==> src/rtl/bcdn_counter_pkg.sv <==
// ---------------------------------------------------------------------------
// bcdn_counter_pkg
// Shared constants and helpers for the cascaded BCD counter:
//   DIGIT_W     - bit width of one BCD digit
//   BCD_MAX     - largest legal digit value (9)
//   BCD_MIN     - smallest legal digit value (0)
//   digit_valid - 1 when a 4-bit nibble is a legal BCD digit
// ---------------------------------------------------------------------------
package bcdn_counter_pkg;

   localparam int DIGIT_W = 4;

   localparam logic [DIGIT_W-1:0] BCD_MAX = 4'd9;
   localparam logic [DIGIT_W-1:0] BCD_MIN = 4'd0;

   function automatic logic digit_valid(input logic [DIGIT_W-1:0] d);
      return (d <= BCD_MAX);
   endfunction

endpackage

==> src/rtl/bcdn_counter_if.sv <==
// ---------------------------------------------------------------------------
// bcdn_counter_if
// Control/data bundle of the BCD counter.
//   master : drives x, up, clr, load, load_val; observes the results
//   slave  : the counter; drives bcd_out, carry, ovf, load_err
// Digit i of load_val / bcd_out sits at bits [4i+3:4i], digit 0 least significant.
// ---------------------------------------------------------------------------
interface bcdn_counter_if
   import bcdn_counter_pkg::*;
   #(parameter int DIGITS = 4);

   logic                      x;
   logic                      up;
   logic                      clr;
   logic                      load;
   logic [DIGIT_W*DIGITS-1:0] load_val;
   logic [DIGIT_W*DIGITS-1:0] bcd_out;
   logic                      carry;
   logic                      ovf;
   logic                      load_err;

   modport master (
      output x, up, clr, load, load_val,
      input  bcd_out, carry, ovf, load_err
   );

   modport slave (
      input  x, up, clr, load, load_val,
      output bcd_out, carry, ovf, load_err
   );

endinterface

==> src/rtl/bcdn_counter_bcd_digit.sv <==
// ---------------------------------------------------------------------------
// bcd_digit
// One registered BCD digit with priority clr > load > step.
// Ports:
//   clk, reset   - clock, asynchronous active-low reset
//   step_en      - advance this digit one step on the edge
//   up           - 1 = increment, 0 = decrement
//   clr          - synchronous clear to 0
//   load         - synchronous load of load_digit (caller guarantees validity)
//   load_digit   - value to load
//   digit        - current registered digit value
//   at_max/at_min- digit currently 9 / 0 (feeds the ripple enable chain)
// ---------------------------------------------------------------------------
module bcd_digit
   import bcdn_counter_pkg::*;
(
   input  logic               clk,
   input  logic               reset,
   input  logic               step_en,
   input  logic               up,
   input  logic               clr,
   input  logic               load,
   input  logic [DIGIT_W-1:0] load_digit,
   output logic [DIGIT_W-1:0] digit,
   output logic               at_max,
   output logic               at_min
);

   logic [DIGIT_W-1:0] digit_r;
   logic [DIGIT_W-1:0] digit_next_s;

   // Next digit value: clear, load, step with 9<->0 wrap, else hold.
   always_comb begin
      digit_next_s = digit_r;
      if (clr) begin
         digit_next_s = BCD_MIN;
      end else if (load) begin
         digit_next_s = load_digit;
      end else if (step_en) begin
         if (up) begin
            // >= also folds any illegal value back to 0
            digit_next_s = (digit_r >= BCD_MAX) ? BCD_MIN : (digit_r + 4'd1);
         end else begin
            digit_next_s = (digit_r == BCD_MIN) ? BCD_MAX : (digit_r - 4'd1);
         end
      end else begin
         digit_next_s = digit_r;
      end
   end

   // Digit state register.
   always_ff @(posedge clk or negedge reset) begin
      if (!reset) begin
         digit_r <= BCD_MIN;
      end else begin
         digit_r <= digit_next_s;
      end
   end

   assign digit  = digit_r;
   assign at_max = (digit_r == BCD_MAX);
   assign at_min = (digit_r == BCD_MIN);

endmodule

==> src/rtl/bcdn_counter.sv <==
// ---------------------------------------------------------------------------
// bcdn_counter
// DIGITS-digit cascaded BCD up/down counter with clear, validated parallel
// load, combinational ripple carry, sticky wrap flag and load-error pulse.
// Ports:
//   clk   - rising-edge clock
//   reset - asynchronous active-low reset
//   bus   - bcdn_counter_if.slave (x, up, clr, load, load_val in;
//           bcd_out, carry, ovf, load_err out)
// ---------------------------------------------------------------------------
module bcdn_counter
   import bcdn_counter_pkg::*;
   #(parameter int DIGITS = 4)
(
   input  logic           clk,
   input  logic           reset,
   bcdn_counter_if.slave  bus
);

   logic [DIGITS:0]           en_s;
   logic [DIGITS-1:0]         at_max_s;
   logic [DIGITS-1:0]         at_min_s;
   logic [DIGITS-1:0]         valid_s;
   logic [DIGIT_W*DIGITS-1:0] count_s;
   logic                      load_ok_s;
   logic                      load_bad_s;
   logic                      step_gate_s;
   logic                      ovf_r;
   logic                      ovf_next_s;
   logic                      load_err_r;

   // Ripple enable: digit i steps only when every lower digit is at its
   // terminal value for the current direction. en_s[DIGITS] is the full wrap.
   assign en_s[0] = bus.x;

   // A load request, accepted or rejected, pre-empts counting this edge.
   assign step_gate_s = ~bus.load;

   genvar gi;
   generate
      for (gi = 0; gi < DIGITS; gi++) begin : g_digit
         assign valid_s[gi]  = digit_valid(bus.load_val[DIGIT_W*gi +: DIGIT_W]);
         assign en_s[gi+1]   = en_s[gi] & (bus.up ? at_max_s[gi] : at_min_s[gi]);

         bcd_digit u_digit (
            .clk        (clk),
            .reset      (reset),
            .step_en    (en_s[gi] & step_gate_s),
            .up         (bus.up),
            .clr        (bus.clr),
            .load       (load_ok_s),
            .load_digit (bus.load_val[DIGIT_W*gi +: DIGIT_W]),
            .digit      (count_s[DIGIT_W*gi +: DIGIT_W]),
            .at_max     (at_max_s[gi]),
            .at_min     (at_min_s[gi])
         );
      end
   endgenerate

   assign load_ok_s  = bus.load & (&valid_s);
   assign load_bad_s = bus.load & ~(&valid_s) & ~bus.clr;

   // Sticky wrap flag: clr clears it, any load suppresses a same-cycle wrap.
   always_comb begin
      ovf_next_s = ovf_r;
      if (bus.clr) begin
         ovf_next_s = 1'b0;
      end else if (bus.load) begin
         ovf_next_s = ovf_r;
      end else if (en_s[DIGITS]) begin
         ovf_next_s = 1'b1;
      end else begin
         ovf_next_s = ovf_r;
      end
   end

   // Status flag registers.
   always_ff @(posedge clk or negedge reset) begin
      if (!reset) begin
         ovf_r      <= 1'b0;
         load_err_r <= 1'b0;
      end else begin
         ovf_r      <= ovf_next_s;
         load_err_r <= load_bad_s;
      end
   end

   assign bus.bcd_out  = count_s;
   assign bus.carry    = en_s[DIGITS];
   assign bus.ovf      = ovf_r;
   assign bus.load_err = load_err_r;

endmodule

==> src/flat_wrapper.sv <==
// flat-port wrapper written by rule: the top's interface ports become plain ports
module bcdn_counter_flat import bcdn_counter_pkg::*;
#(parameter int DIGITS = 4)
  (clk, reset, bus_x, bus_up, bus_clr, bus_load, bus_load_val, bus_bcd_out, bus_carry, bus_ovf, bus_load_err);
  bcdn_counter_if #(.DIGITS(DIGITS)) bus_i ();
  input  logic clk;
  input  logic reset;
  input wire logic [$bits(bus_i.x)-1:0] bus_x;
  input wire logic [$bits(bus_i.up)-1:0] bus_up;
  input wire logic [$bits(bus_i.clr)-1:0] bus_clr;
  input wire logic [$bits(bus_i.load)-1:0] bus_load;
  input wire logic [$bits(bus_i.load_val)-1:0] bus_load_val;
  output wire logic [$bits(bus_i.bcd_out)-1:0] bus_bcd_out;
  output wire logic [$bits(bus_i.carry)-1:0] bus_carry;
  output wire logic [$bits(bus_i.ovf)-1:0] bus_ovf;
  output wire logic [$bits(bus_i.load_err)-1:0] bus_load_err;
  assign bus_i.x = bus_x;
  assign bus_i.up = bus_up;
  assign bus_i.clr = bus_clr;
  assign bus_i.load = bus_load;
  assign bus_i.load_val = bus_load_val;
  assign bus_bcd_out = bus_i.bcd_out;
  assign bus_carry = bus_i.carry;
  assign bus_ovf = bus_i.ovf;
  assign bus_load_err = bus_i.load_err;
  bcdn_counter #(.DIGITS(DIGITS)) u_core (.clk(clk), .reset(reset), .bus(bus_i));
endmodule
==> config.mk <==
export PLATFORM = asap7
export DESIGN_NAME = bcdn_counter_flat
export DESIGN_NICKNAME = d
export VERILOG_FILES = /design/src/rtl/bcdn_counter_pkg.sv /design/src/rtl/bcdn_counter_if.sv /design/src/rtl/bcdn_counter_bcd_digit.sv /design/src/rtl/bcdn_counter.sv /design/src/flat_wrapper.sv
export SDC_FILE = /design/constraint.sdc
export NUM_CORES = 1
export LEC_CHECK = 0
export ABC_AREA = 1
export BUFFER_PORTS_ARGS = -buffer_cell BUFx3_ASAP7_75t_R
export CORE_MARGIN = 0.5
export CORE_UTILIZATION = 62
export CORNER = BC
export CTS_CLUSTER_SIZE = 12
export DETAILED_ROUTE_END_ITERATION = 12
export PLACE_DENSITY = 0.88
export SLEW_MARGIN = 10
export SYNTH_ARGS = -nofsm -noshare
export SYNTH_HDL_FRONTEND = slang
export SYNTH_SLANG_ARGS = --single-unit
==> constraint.sdc <==
# times in ps, capacitances in fF
create_clock -name clk -period 470 [get_ports clk]
set_input_delay 70.5 -clock clk [delete_from_list [all_inputs] [get_ports clk]]
set_output_delay 70.5 -clock clk [all_outputs]
set_load 10 [all_outputs]
==> impl_metrics.xml, run 1 <==
<?xml version="1.0" encoding="UTF-8"?>
<metrics>
  <group name="placed_design">
    <metric name="dp_hpwl" unit="µm">464.2</metric>
    <metric name="io_buffers" unit="">40</metric>
    <metric name="dp_worst_setup_slack" unit="ps">179.3</metric>
    <metric name="gpl.final_weighted_congestion" unit="">0.5361</metric>
  </group>
  <group name="run_status">
    <metric name="run_status" unit="">completed</metric>
  </group>
  <group name="setup_path">
    <metric name="worst_setup_path_end_kind" unit="">primary output</metric>
    <metric name="timing.setup.critical_path_class" unit="">reg -&gt; out</metric>
    <metric name="timing.critical_path.required" unit="ps">400</metric>
    <metric name="crit_slowest_cell" unit="">DFFASRHQNx1</metric>
    <metric name="timing.critical_path.arrival" unit="ps">224</metric>
    <metric name="worst_path_most_repeated_cell" unit="">AND4x1</metric>
    <metric name="crit_buf_inv" unit="">2</metric>
    <metric name="timing.critical_path.max_delay_family" unit="">flip-flops</metric>
    <metric name="worst-path-max-fanout" unit="">4</metric>
    <metric name="worstRegToRegCells" unit="">7</metric>
    <metric name="critical_path.max_stage_delay" unit="ps">59</metric>
    <metric name="crit_reg_reg_startpoint" unit="">u_core.g_digit[0].u_digit.digit[0]</metric>
    <metric name="r2r_setup_slack" unit="ps">246</metric>
    <metric name="end_of_the_worst_register_to_register_path" unit="">u_core.g_digit[3].u_digit.digit[0]</metric>
    <metric name="crit_path_start_kind" unit="">flip-flop</metric>
    <metric name="cell_by_cell_trace_of_the_critical_path" unit="">INVx1, AND4x1, OAI21x1, AOI21x1, AND4x1, BUFx3</metric>
  </group>
  <group name="timing">
    <metric name="maximum_clock_skew_at_final_layout" unit="ps">2.972</metric>
    <metric name="min_hold_slack" unit="ps">33.68</metric>
    <metric name="max_slew_margin" unit="">0.7113</metric>
    <metric name="hold_viol_final" unit="">0</metric>
    <metric name="timing.final.max_slew_violations" unit="">0</metric>
    <metric name="final.setup.worst_slack" unit="ps">175.6</metric>
    <metric name="setup_repair_after_global_routing_missed_its_margin" unit="">false</metric>
    <metric name="final.setup.tns" unit="ps">0</metric>
    <metric name="fmax" unit="MHz">3397</metric>
    <metric name="setup_viol_count_final" unit="">0</metric>
    <metric name="worst_max_slew_pin_slew" unit="ps">92.37</metric>
    <metric name="post-route-min-period" unit="ps">294.4</metric>
    <metric name="final.period_utilization" unit="">0.6264</metric>
  </group>
  <group name="grt">
    <metric name="grt_residual_overflow" unit="">0</metric>
    <metric name="grt_max_degree" unit="">24</metric>
    <metric name="grt_pass1_wl" unit="µm">962</metric>
    <metric name="gr-usage-all-layers" unit="">0.1233</metric>
    <metric name="grt_pass1_vias" unit="">2221</metric>
  </group>
  <group name="clock_tree">
    <metric name="postCtsResizedCells" unit="">0</metric>
    <metric name="cts_num_sinks" unit="">18</metric>
    <metric name="ctsRootBufferMaster" unit="">BUFx2</metric>
    <metric name="clock_tree_from_tritoncts" unit="">built</metric>
    <metric name="worst_setup_hold_path_clk_slew" unit="ps">25</metric>
    <metric name="clock_tree.buffer_depth" unit="">2</metric>
    <metric name="cts_setup_buffers" unit="">0</metric>
    <metric name="clock_tree.htree_level_count" unit="">1</metric>
    <metric name="clk-insertion-delay-late" unit="ps">34</metric>
    <metric name="clock_buffers_created_by_tritoncts" unit="">3</metric>
    <metric name="post_cts_hold_buffer_count" unit="">0</metric>
  </group>
  <group name="power">
    <metric name="irDropWorstVdd" unit="µV">2046</metric>
    <metric name="power.share.combinational" unit="">0.638</metric>
    <metric name="cellPowerDensity" unit="nW/µm²">8098</metric>
    <metric name="switching_share" unit="">0.5405</metric>
    <metric name="p_int" unit="mW">0.1306</metric>
    <metric name="share_clk_of_total_power" unit="">0.132</metric>
    <metric name="power_leakage" unit="nW">18.89</metric>
    <metric name="switchingPower" unit="mW">0.1537</metric>
    <metric name="share_seq_of_total_power" unit="">0.231</metric>
  </group>
  <group name="synthesis">
    <metric name="synth.avg_cell_area" unit="µm²">0.1182</metric>
    <metric name="yosys_register_bits" unit="">18</metric>
    <metric name="post_synth_instance_area" unit="µm²">30.02</metric>
    <metric name="yosys.area.top_type_share" unit="">0.2273</metric>
    <metric name="synth_area_leader_cell" unit="">DFFASRHQNx1</metric>
    <metric name="synthTopCellsByArea" unit="">DFFASRHQNx1, OAI21x1, NAND2x1</metric>
    <metric name="synth_seq_area_share" unit="">0.2273</metric>
    <metric name="yosys.cell_types.count" unit="">31</metric>
    <metric name="ys_warn_count" unit="">1</metric>
    <metric name="syn-instance-count" unit="">254</metric>
  </group>
  <group name="route">
    <metric name="vias" unit="">2352</metric>
    <metric name="wl_m2" unit="µm">198</metric>
    <metric name="drtIter0Drc" unit="">11</metric>
    <metric name="routed_via_density" unit="">6.625</metric>
    <metric name="drc" unit="">0</metric>
    <metric name="drt_pre_antenna_iters" unit="">3</metric>
    <metric name="finalWirelength" unit="µm">566</metric>
    <metric name="route.m3.wl" unit="µm">295</metric>
    <metric name="ant_nets" unit="">0</metric>
    <metric name="wire_per_inst" unit="µm">1.594</metric>
    <metric name="detailed_routed_wire_length_on_m4" unit="µm">52</metric>
  </group>
  <group name="floorplanning">
    <metric name="floorplan.core_area" unit="µm²">46.66</metric>
    <metric name="fp.dieArea" unit="µm²">63.33</metric>
    <metric name="die_width" unit="µm">7.958</metric>
    <metric name="io_pins" unit="">41</metric>
    <metric name="die_h" unit="µm">7.958</metric>
    <metric name="start_util" unit="">0.6434</metric>
    <metric name="fp-row-count" unit="">25</metric>
  </group>
  <group name="flow_run">
    <metric name="maxCapViolations" unit="">0</metric>
  </group>
  <group name="worst_hold_path">
    <metric name="min_path_type" unit="">in -&gt; async</metric>
  </group>
  <group name="final_layout">
    <metric name="final_layout_size_suffix_gt1_frac" unit="">0.2426</metric>
    <metric name="num-nets-final" unit="">328</metric>
    <metric name="synthesis_to_finish_area_growth" unit="%">16.95</metric>
    <metric name="fillerInstances" unit="">261</metric>
    <metric name="antennaDiodeCount" unit="">0</metric>
    <metric name="finalCoreUtilization" unit="">0.7525</metric>
  </group>
</metrics>
==> power by group through the flow <==
stage	combinational (mW)	clock, mW	sequential, mW
floorplan	0.153	0	0.0641
global placement	0.179	0	0.0668
detailed placement	0.181	0	0.0667
CTS	0.181	0.0377	0.0654
global route	0.188	0.0390	0.0662
finish	0.181	0.0374	0.0655
==> layout make-up <==
type / count / area [µm²] / share of cell area
Multi-Input combinational cell: 192 / 20.51 / 0.5843
Tie cell: 18 / 0.7873 / 0.02243
Timing Repair Buffer: 40 / 3.499 / 0.09967
Sequential cell: 18 / 6.823 / 0.1944
Clock buffer: 4 / 0.3937 / 0.01121
Tap cell: 50 / 1.458 / 0.04153
Inverter: 33 / 1.633 / 0.04651
==> per-stage QoR <==
step | power (mW) | instance area [µm²] | instances
after global routing | 0.2932 | 35.11 | 355
after floorplan | 0.2174 | 30.76 | 271
after detailed placement | 0.2473 | 34.72 | 351
after global placement | 0.2457 | 34.72 | 351
final | 0.2843 | 35.11 | 355
after CTS | 0.2840 | 35.11 | 355
==> cell usage after synthesis <==
master	count
NOR2x1	19
NAND2x2	5
BUFx6f	2
OR2x2	1
BUFx2	3
AO21x1	8
INVx6	1
AND3x1	9
NAND2x1	45
AOI21x1	22
OA21x2	3
OAI21x1	40
BUFx3	3
INVx2	6
BUFx4f	2
OR4x1	5
AOI211x1	5
NOR2x2	2
OR5x1	1
OAI22x1	1
INVx3	1
NAND3x1	9
NOR3x1	1
AOI22x1	1
AND2x2	10
DFFASRHQNx1	18
TIEHIx1	1
AND4x1	3
INVx1	25
OR3x1	1
OA211x2	1
==> worst max path at each step <==
stage	endpoint	slack, ps	cells past startpoint	start
after floorplan	bus_carry	187	6	bus_up
after global placement	bus_carry	180	6	bus_up
after detailed placement	bus_carry	179	6	bus_up
after CTS	bus_carry	175	7	u_core.g_digit[1].u_digit.digit[0]
after global routing	bus_carry	167	7	u_core.g_digit[1].u_digit.digit[0]
final	bus_carry	176	6	u_core.g_digit[2].u_digit.digit[0]
==> cells in the final DEF, fill, tap and decap left out, drive strengths merged <==
cell type and instances:
AOI21 22, NAND2 50, AOI211 5, AND3 9, OR5 1, NAND3 9, INV 33, OA211 1
OR4 5, OA21 3, BUF 44, OR2 1, AND4 3, OAI21 40, OR3 1, NOR2 21
AO21 8, AOI22 1, DFFASRHQN 18, OAI22 1, NOR3 1, AND2 10, TIEHI 18
==> sequential cells by signal, indices dropped and copies added, names as in the netlist <==
signal	count
u_core.bus.load_err	1
u_core.bus.ovf	1
u_core.g_digit.u_digit.digit	16
==> cell families after synthesis <==
| kind of cell | after synthesis | synth area share |
|---|---|---|
| and+or+nand+nor | 111 | 0.3662 |
| AOI/OAI and AO/OA | 81 | 0.3171 |
| buffers and inverters | 43 | 0.08791 |
| DFF | 18 | 0.2273 |
| other | 1 | 0.001457 |
==> per-layer routing <==
| layer | share of wire | vias up | global-route usage |
|---|---|---|---|
| M2 | 0.35 | 1252 | 0.2842 |
| M6 | 0 | 0 | 0 |
| M7 | 0 | - | 0 |
| M4 | 0.092 | 28 | 0.02279 |
| M5 | 0.034 | 0 | 0.02458 |
| M3 | 0.52 | 143 | 0.2619 |
| M1 | - | 929 | - |
Note: power is estimated with default switching activity, not from simulation.
==> run 2: changes to the inputs <==
--- a/config.mk
+++ b/config.mk
@@ -8,11 +8,11 @@
 export ABC_AREA = 1
 export BUFFER_PORTS_ARGS = -buffer_cell BUFx3_ASAP7_75t_R
 export CORE_MARGIN = 0.5
-export CORE_UTILIZATION = 62
+export CORE_UTILIZATION = 52
 export CORNER = BC
 export CTS_CLUSTER_SIZE = 12
 export DETAILED_ROUTE_END_ITERATION = 12
-export PLACE_DENSITY = 0.88
+export PLACE_DENSITY = 0.79
 export SLEW_MARGIN = 10
 export SYNTH_ARGS = -nofsm -noshare
 export SYNTH_HDL_FRONTEND = slang
==> constraint.sdc (replaced) <==
# times in ps, capacitances in fF
create_clock -name clk -period 250 [get_ports clk]
set_input_delay 37.5 -clock clk [delete_from_list [all_inputs] [get_ports clk]]
set_output_delay 37.5 -clock clk [all_outputs]
set_load 10 [all_outputs]
==> run 2 against run 1 <==
Against the previous run: sequential share of layout area decreased by 0.75 points; via count increased by 3.4%; clock skew increased by 0.23 ps; highest routed layer unchanged; final cell count increased by 5.4%; final area increased by 4.0%; largest power group unchanged; critical endpoint unchanged; global-route usage decreased by 2.2 points; clock power increased by 36%; worst setup slack got worse by 170 ps; register-to-register slack got worse by 220 ps; sequential cell count unchanged.
==> impl_metrics.xml, run 2 (synthesis gave the netlist of run 1 again) <==
<?xml version="1.0" encoding="UTF-8"?>
<metrics>
  <group name="power">
    <metric name="power.share.combinational" unit="">0.680</metric>
    <metric name="p_int" unit="mW">0.2429</metric>
    <metric name="irDropWorstVdd" unit="µV">3630</metric>
    <metric name="share_seq_of_total_power" unit="">0.225</metric>
    <metric name="cellPowerDensity" unit="nW/µm²">14580</metric>
    <metric name="share_clk_of_total_power" unit="">0.096</metric>
    <metric name="switching_share" unit="">0.5439</metric>
    <metric name="switchingPower" unit="mW">0.2897</metric>
    <metric name="power_leakage" unit="nW">20.59</metric>
  </group>
  <group name="clock_tree">
    <metric name="cts_num_sinks" unit="">18</metric>
    <metric name="worst_setup_hold_path_clk_slew" unit="ps">25</metric>
    <metric name="clock_tree.htree_level_count" unit="">1</metric>
    <metric name="clock_buffers_created_by_tritoncts" unit="">3</metric>
    <metric name="clock_tree.buffer_depth" unit="">2</metric>
    <metric name="clk-insertion-delay-late" unit="ps">35</metric>
    <metric name="clock_tree_from_tritoncts" unit="">built</metric>
    <metric name="ctsRootBufferMaster" unit="">BUFx2</metric>
    <metric name="post_cts_hold_buffer_count" unit="">0</metric>
  </group>
  <group name="floorplanning">
    <metric name="fp-row-count" unit="">27</metric>
    <metric name="fp.dieArea" unit="µm²">73.93</metric>
    <metric name="die_h" unit="µm">8.598</metric>
    <metric name="die_width" unit="µm">8.598</metric>
    <metric name="floorplan.core_area" unit="µm²">54.72</metric>
    <metric name="io_pins" unit="">41</metric>
    <metric name="start_util" unit="">0.5486</metric>
  </group>
  <group name="run_status">
    <metric name="run_status" unit="">completed</metric>
  </group>
  <group name="timing">
    <metric name="hold_viol_final" unit="">0</metric>
    <metric name="timing.final.max_slew_violations" unit="">0</metric>
    <metric name="setup_repair_after_global_routing_missed_its_margin" unit="">false</metric>
    <metric name="setup_viol_count_final" unit="">0</metric>
    <metric name="post-route-min-period" unit="ps">243.1</metric>
    <metric name="fmax" unit="MHz">4114</metric>
    <metric name="worst_max_slew_pin_slew" unit="ps">77.33</metric>
    <metric name="final.period_utilization" unit="">0.9724</metric>
    <metric name="max_slew_margin" unit="">0.7584</metric>
    <metric name="maximum_clock_skew_at_final_layout" unit="ps">3.202</metric>
    <metric name="final.setup.tns" unit="ps">0</metric>
  </group>
  <group name="flow_run">
    <metric name="maxCapViolations" unit="">0</metric>
  </group>
  <group name="setup_path">
    <metric name="timing.critical_path.arrival" unit="ps">206</metric>
    <metric name="cell_by_cell_trace_of_the_critical_path" unit="">NAND2x1, NOR2x1, NAND2x1, AND2x2, INVx1, AND4x1, BUFx3</metric>
    <metric name="timing.setup.critical_path_class" unit="">reg -&gt; out</metric>
    <metric name="critical_path.max_stage_delay" unit="ps">55</metric>
    <metric name="crit_slowest_cell" unit="">DFFASRHQNx1</metric>
    <metric name="crit_buf_inv" unit="">2</metric>
    <metric name="timing.critical_path.required" unit="ps">213</metric>
    <metric name="worst_setup_path_end_kind" unit="">primary output</metric>
    <metric name="worst-path-max-fanout" unit="">4</metric>
    <metric name="timing.critical_path.max_delay_family" unit="">simple AND/OR/NAND/NOR gates</metric>
    <metric name="crit_path_start_kind" unit="">flip-flop</metric>
    <metric name="worst_path_most_repeated_cell" unit="">NAND2x1</metric>
  </group>
  <group name="final_layout">
    <metric name="commonest_cells_after_routing_fill_and_taps_aside" unit="">BUFx3, NAND2x1, OAI21x1</metric>
    <metric name="antennaDiodeCount" unit="">0</metric>
    <metric name="finalCoreUtilization" unit="">0.6675</metric>
    <metric name="final_layout_size_suffix_gt1_frac" unit="">0.2813</metric>
    <metric name="synthesis_to_finish_area_growth" unit="%">21.66</metric>
    <metric name="num-nets-final" unit="">344</metric>
    <metric name="largest_reg_flops" unit="">16</metric>
    <metric name="fin_cells" unit="">374</metric>
    <metric name="layout.cells.most_common" unit="">BUFx3</metric>
  </group>
  <group name="route">
    <metric name="vias" unit="">2433</metric>
    <metric name="detailed_routed_wire_length_on_m4" unit="µm">44</metric>
    <metric name="wl_m2" unit="µm">214</metric>
    <metric name="drt_pre_antenna_iters" unit="">2</metric>
    <metric name="route.m3.wl" unit="µm">312</metric>
    <metric name="ant_nets" unit="">0</metric>
    <metric name="wire_per_inst" unit="µm">1.575</metric>
    <metric name="drc" unit="">0</metric>
    <metric name="drtIter0Drc" unit="">23</metric>
    <metric name="finalWirelength" unit="µm">589</metric>
    <metric name="routed_via_density" unit="">6.505</metric>
  </group>
  <group name="placed_design">
    <metric name="gpl.final_weighted_congestion" unit="">0.5741</metric>
    <metric name="io_buffers" unit="">40</metric>
    <metric name="dp_hpwl" unit="µm">482.2</metric>
    <metric name="post-place-cells" unit="">361</metric>
  </group>
  <group name="grt">
    <metric name="gr-usage-all-layers" unit="">0.1010</metric>
    <metric name="grt_residual_overflow" unit="">0</metric>
    <metric name="grt_pass1_wl" unit="µm">977</metric>
    <metric name="grt_max_degree" unit="">19</metric>
    <metric name="grt_pass1_vias" unit="">2257</metric>
  </group>
  <group name="worst_hold_path">
    <metric name="min_path_type" unit="">in -&gt; async</metric>
  </group>
</metrics>
-- run 2: power groups by stage --
stage                     logic (mW)  registers [mW]  clock network [mW]
after global routing           0.375           0.121              0.0528
after global placement         0.343           0.125                   0
after CTS                      0.350           0.121              0.0504
final                          0.362           0.120              0.0509
after floorplan                0.288           0.120                   0
after detailed placement       0.345           0.125                   0
-- run 2: final cells by class --
type,instances,area (µm²)
multi-input combinational,192,20.51
fill,332,18.20
sequential,18,6.823
timing repair buffer,56,4.957
inverter,33,1.648
tap,54,1.575
tie,18,0.7873
clock buffer,3,0.2187
-- run 2: layer usage --
| metal | GRT usage | share of wire |
|---|---|---|
| M2 | 0.2307 | 0.36 |
| M3 | 0.2106 | 0.53 |
| M4 | 0.02309 | 0.075 |
| M5 | 0.02070 | 0.027 |
| M6 | 0 | 0 |
| M7 | 0 | 0 |
-- run 2: stage by stage --
stage | cell area (µm²) | setup slack (ps) | power [mW] | hold WS (ps)
floorplan | 30.76 | 2.599 | 0.4087 | 20.60
global placement | 35.36 | 31.52 | 0.4676 | 39.29
detailed placement | 35.36 | 31.03 | 0.4698 | 39.67
CTS | 35.76 | 0.2651 | 0.5219 | 2.885
global route | 36.52 | 1.587 | 0.5494 | 1.165
finish | 36.52 | 6.908 | 0.5325 | 1.327
-- run 2: worst reg2reg max path: stages (launching register included) --
cell         delay (ps)
DFFASRHQNx1          66
NAND2x2              28
OAI21x1              16
NAND3x1              19
NOR2x1               17
AOI21x1              35
OAI21x1              14
NAND2x1              12
-- run 2: worst paths after layout --
check                                                           to                          startpoint  cells past startpoint  slack [ps]
worst max-delay path                                     bus_carry  u_core.g_digit[1].u_digit.digit[1]                      7           7
worst max register to register  u_core.g_digit[3].u_digit.digit[2]  u_core.g_digit[0].u_digit.digit[0]                      7          31
min in group clk                                    u_core.bus.ovf                             bus_clr                      2          11
worst min register to register                      u_core.bus.ovf                      u_core.bus.ovf                      1          40
worst min-delay path            u_core.g_digit[2].u_digit.digit[2]                               reset                      1           1
max in group asynchronous       u_core.g_digit[0].u_digit.digit[3]                               reset                      1         235
-- run 2: repair_timing --
item | CTS | global route
setup buffers | 2 | 8
endpoints found under the setup margin | 1 | 1
resized for setup | 1 | 0
==> run 3: changes to the inputs <==
--- a/config.mk
+++ b/config.mk
@@ -13,6 +13,7 @@
 export CTS_CLUSTER_SIZE = 12
 export DETAILED_ROUTE_END_ITERATION = 12
 export PLACE_DENSITY = 0.79
+export REMOVE_ABC_BUFFERS = 1
 export SLEW_MARGIN = 10
 export SYNTH_ARGS = -nofsm -noshare
 export SYNTH_HDL_FRONTEND = slang
==> run 3 against run 2 <==
Against the previous run: total power rose by 4.7%; via count fell by 0.53%; sequential power barely moved; critical path type unchanged; clock power rose by 39%; largest cell class unchanged; fmax fell by 0.43%; register-to-register slack barely moved; die area did not move; non-clock buffer count rose by 1; final area rose by 0.68%.
==> impl_metrics.xml, run 3 (synthesis gave the netlist of run 1 again) <==
<?xml version="1.0" encoding="UTF-8"?>
<metrics>
  <group name="route">
    <metric name="finalWirelength" unit="µm">583</metric>
    <metric name="vias" unit="">2420</metric>
    <metric name="drtIter0Drc" unit="">30</metric>
    <metric name="routed_via_density" unit="">6.436</metric>
    <metric name="wire_per_inst" unit="µm">1.551</metric>
    <metric name="drc" unit="">0</metric>
    <metric name="ant_nets" unit="">0</metric>
    <metric name="drt_pre_antenna_iters" unit="">2</metric>
  </group>
  <group name="final_layout">
    <metric name="fin_cells" unit="">376</metric>
    <metric name="final_layout_size_suffix_gt1_frac" unit="">0.2857</metric>
    <metric name="finalCoreUtilization" unit="">0.6720</metric>
    <metric name="antennaDiodeCount" unit="">0</metric>
    <metric name="stdcell_area" unit="µm²">36.77</metric>
    <metric name="largest_reg_flops" unit="">16</metric>
    <metric name="synthesis_to_finish_area_growth" unit="%">22.49</metric>
    <metric name="layout.cells.most_common" unit="">BUFx3</metric>
    <metric name="commonest_cells_after_routing_fill_and_taps_aside" unit="">BUFx3, NAND2x1, OAI21x1</metric>
    <metric name="num-nets-final" unit="">345</metric>
  </group>
  <group name="worst_hold_path">
    <metric name="hold_critical_path_depth" unit="">2</metric>
    <metric name="min_from" unit="">bus_clr</metric>
    <metric name="min_path_type" unit="">in -&gt; reg</metric>
  </group>
  <group name="flow_run">
    <metric name="maxCapViolations" unit="">0</metric>
  </group>
  <group name="placed_design">
    <metric name="place_area" unit="µm²">35.24</metric>
    <metric name="dp_hpwl" unit="µm">468.5</metric>
    <metric name="dp_worst_setup_slack" unit="ps">27.81</metric>
    <metric name="io_buffers" unit="">40</metric>
    <metric name="post-place-cells" unit="">359</metric>
    <metric name="gpl.final_weighted_congestion" unit="">0.5616</metric>
  </group>
  <group name="run_status">
    <metric name="run_status" unit="">completed</metric>
  </group>
  <group name="power">
    <metric name="power.total" unit="mW">0.5574</metric>
    <metric name="power.share.combinational" unit="">0.660</metric>
    <metric name="cellPowerDensity" unit="nW/µm²">15160</metric>
    <metric name="share_clk_of_total_power" unit="">0.126</metric>
    <metric name="switchingPower" unit="mW">0.2925</metric>
    <metric name="irDropWorstVdd" unit="µV">3598</metric>
    <metric name="p_int" unit="mW">0.2648</metric>
    <metric name="switching_share" unit="">0.5248</metric>
    <metric name="share_seq_of_total_power" unit="">0.213</metric>
    <metric name="power_leakage" unit="nW">20.62</metric>
  </group>
  <group name="timing">
    <metric name="maximum_clock_skew_at_final_layout" unit="ps">2.033</metric>
    <metric name="max_slew_margin" unit="">0.7559</metric>
    <metric name="setup_viol_count_final" unit="">0</metric>
    <metric name="timing.final.max_slew_violations" unit="">0</metric>
    <metric name="final.setup.tns" unit="ps">0</metric>
    <metric name="min_hold_slack" unit="ps">10.42</metric>
    <metric name="fmax" unit="MHz">4096</metric>
    <metric name="final.period_utilization" unit="">0.9766</metric>
    <metric name="post-route-min-period" unit="ps">244.1</metric>
    <metric name="worst_max_slew_pin_slew" unit="ps">78.13</metric>
    <metric name="hold_viol_final" unit="">0</metric>
    <metric name="final.setup.worst_slack" unit="ps">5.855</metric>
  </group>
  <group name="setup_path">
    <metric name="crit_reg_reg_startpoint" unit="">u_core.g_digit[0].u_digit.digit[0]</metric>
    <metric name="timing.critical_path.arrival" unit="ps">207</metric>
    <metric name="crit_path_start_kind" unit="">flip-flop</metric>
    <metric name="timing.setup.critical_path_class" unit="">reg -&gt; out</metric>
    <metric name="r2r_setup_slack" unit="ps">32</metric>
    <metric name="crit_path_start" unit="">u_core.g_digit[2].u_digit.digit[0]</metric>
    <metric name="timing.critical_path.required" unit="ps">213</metric>
    <metric name="worst_setup_path_end_kind" unit="">primary output</metric>
    <metric name="end_of_the_worst_register_to_register_path" unit="">u_core.g_digit[3].u_digit.digit[0]</metric>
    <metric name="worstRegToRegCells" unit="">7</metric>
    <metric name="worst_setup_path_endpoint" unit="">bus_carry</metric>
    <metric name="worst-path-max-fanout" unit="">3</metric>
  </group>
  <group name="clock_tree">
    <metric name="clock_tree_from_tritoncts" unit="">built</metric>
    <metric name="clock_buffers_created_by_tritoncts" unit="">3</metric>
    <metric name="worst_setup_hold_path_clk_slew" unit="ps">25</metric>
    <metric name="clock_tree.htree_level_count" unit="">1</metric>
    <metric name="ctsRootBufferMaster" unit="">BUFx2</metric>
    <metric name="cts_num_sinks" unit="">18</metric>
    <metric name="clock_tree.buffer_depth" unit="">2</metric>
    <metric name="clk-insertion-delay-late" unit="ps">34</metric>
  </group>
  <group name="grt">
    <metric name="grt_max_degree" unit="">19</metric>
    <metric name="grt_pass1_wl" unit="µm">994</metric>
    <metric name="grt_residual_overflow" unit="">0</metric>
    <metric name="grt_pass1_vias" unit="">2273</metric>
    <metric name="gr-usage-all-layers" unit="">0.1008</metric>
  </group>
  <group name="floorplanning">
    <metric name="fp-row-count" unit="">27</metric>
    <metric name="die_h" unit="µm">8.598</metric>
    <metric name="floorplan.core_area" unit="µm²">54.72</metric>
    <metric name="start_util" unit="">0.5486</metric>
    <metric name="die_width" unit="µm">8.598</metric>
    <metric name="fp.dieArea" unit="µm²">73.93</metric>
    <metric name="io_pins" unit="">41</metric>
  </group>
</metrics>
## run 3: critical path, cell delays in order (launching register included)
cell and delay, ps:
DFFASRHQNx1 46, BUFx3 16, NAND3x1 13, OAI21x1 18, OAI21x1 17, AOI21x1 15
AND4x1 23, BUFx3 22
## run 3: area by class of cell
class	count	area, µm²
clock buffers	4	0.3937
well taps	54	1.575
tie cells	18	0.7873
flip-flops and latches	18	6.823
multi-input cells	192	20.51
repair buffers	57	5.030
fillers	326	17.95
inverters	33	1.648
## run 3: power groups by stage
stage	clock network (mW)	registers, mW	logic [mW]
after floorplan	0	0.122	0.277
after global placement	0	0.124	0.343
after detailed placement	0	0.124	0.344
after CTS	0.0721	0.119	0.356
after global routing	0.0751	0.120	0.383
final	0.0705	0.119	0.368
## run 3: worst min-delay path by stage
stage,slack (ps),endpoint
after floorplan,21,u_core.bus.load_err
after global placement,39,u_core.bus.ovf
after detailed placement,40,u_core.bus.ovf
after CTS,0.8,u_core.g_digit[2].u_digit.digit[3]
after global routing,10,u_core.bus.ovf
final,10,u_core.bus.ovf
## run 3: repair_timing
action / in CTS / in global routing
endpoints found under the setup margin: 1 / 1
setup buffers: 5 / 7
hold buffers: 0 / 1
hold endpoints to repair: 0 / 1
resized for setup: 1 / 0
## run 3: layer usage
metal	part of all wire	vias to the layer above	global-route usage	routed length [µm]
M1	-	963	-	-
M2	0.39	1289	0.2542	225
M3	0.50	146	0.1938	290
M4	0.091	22	0.01814	53
M5	0.022	0	0.02070	13
M6	0	0	0	0
M7	0	-	0	0
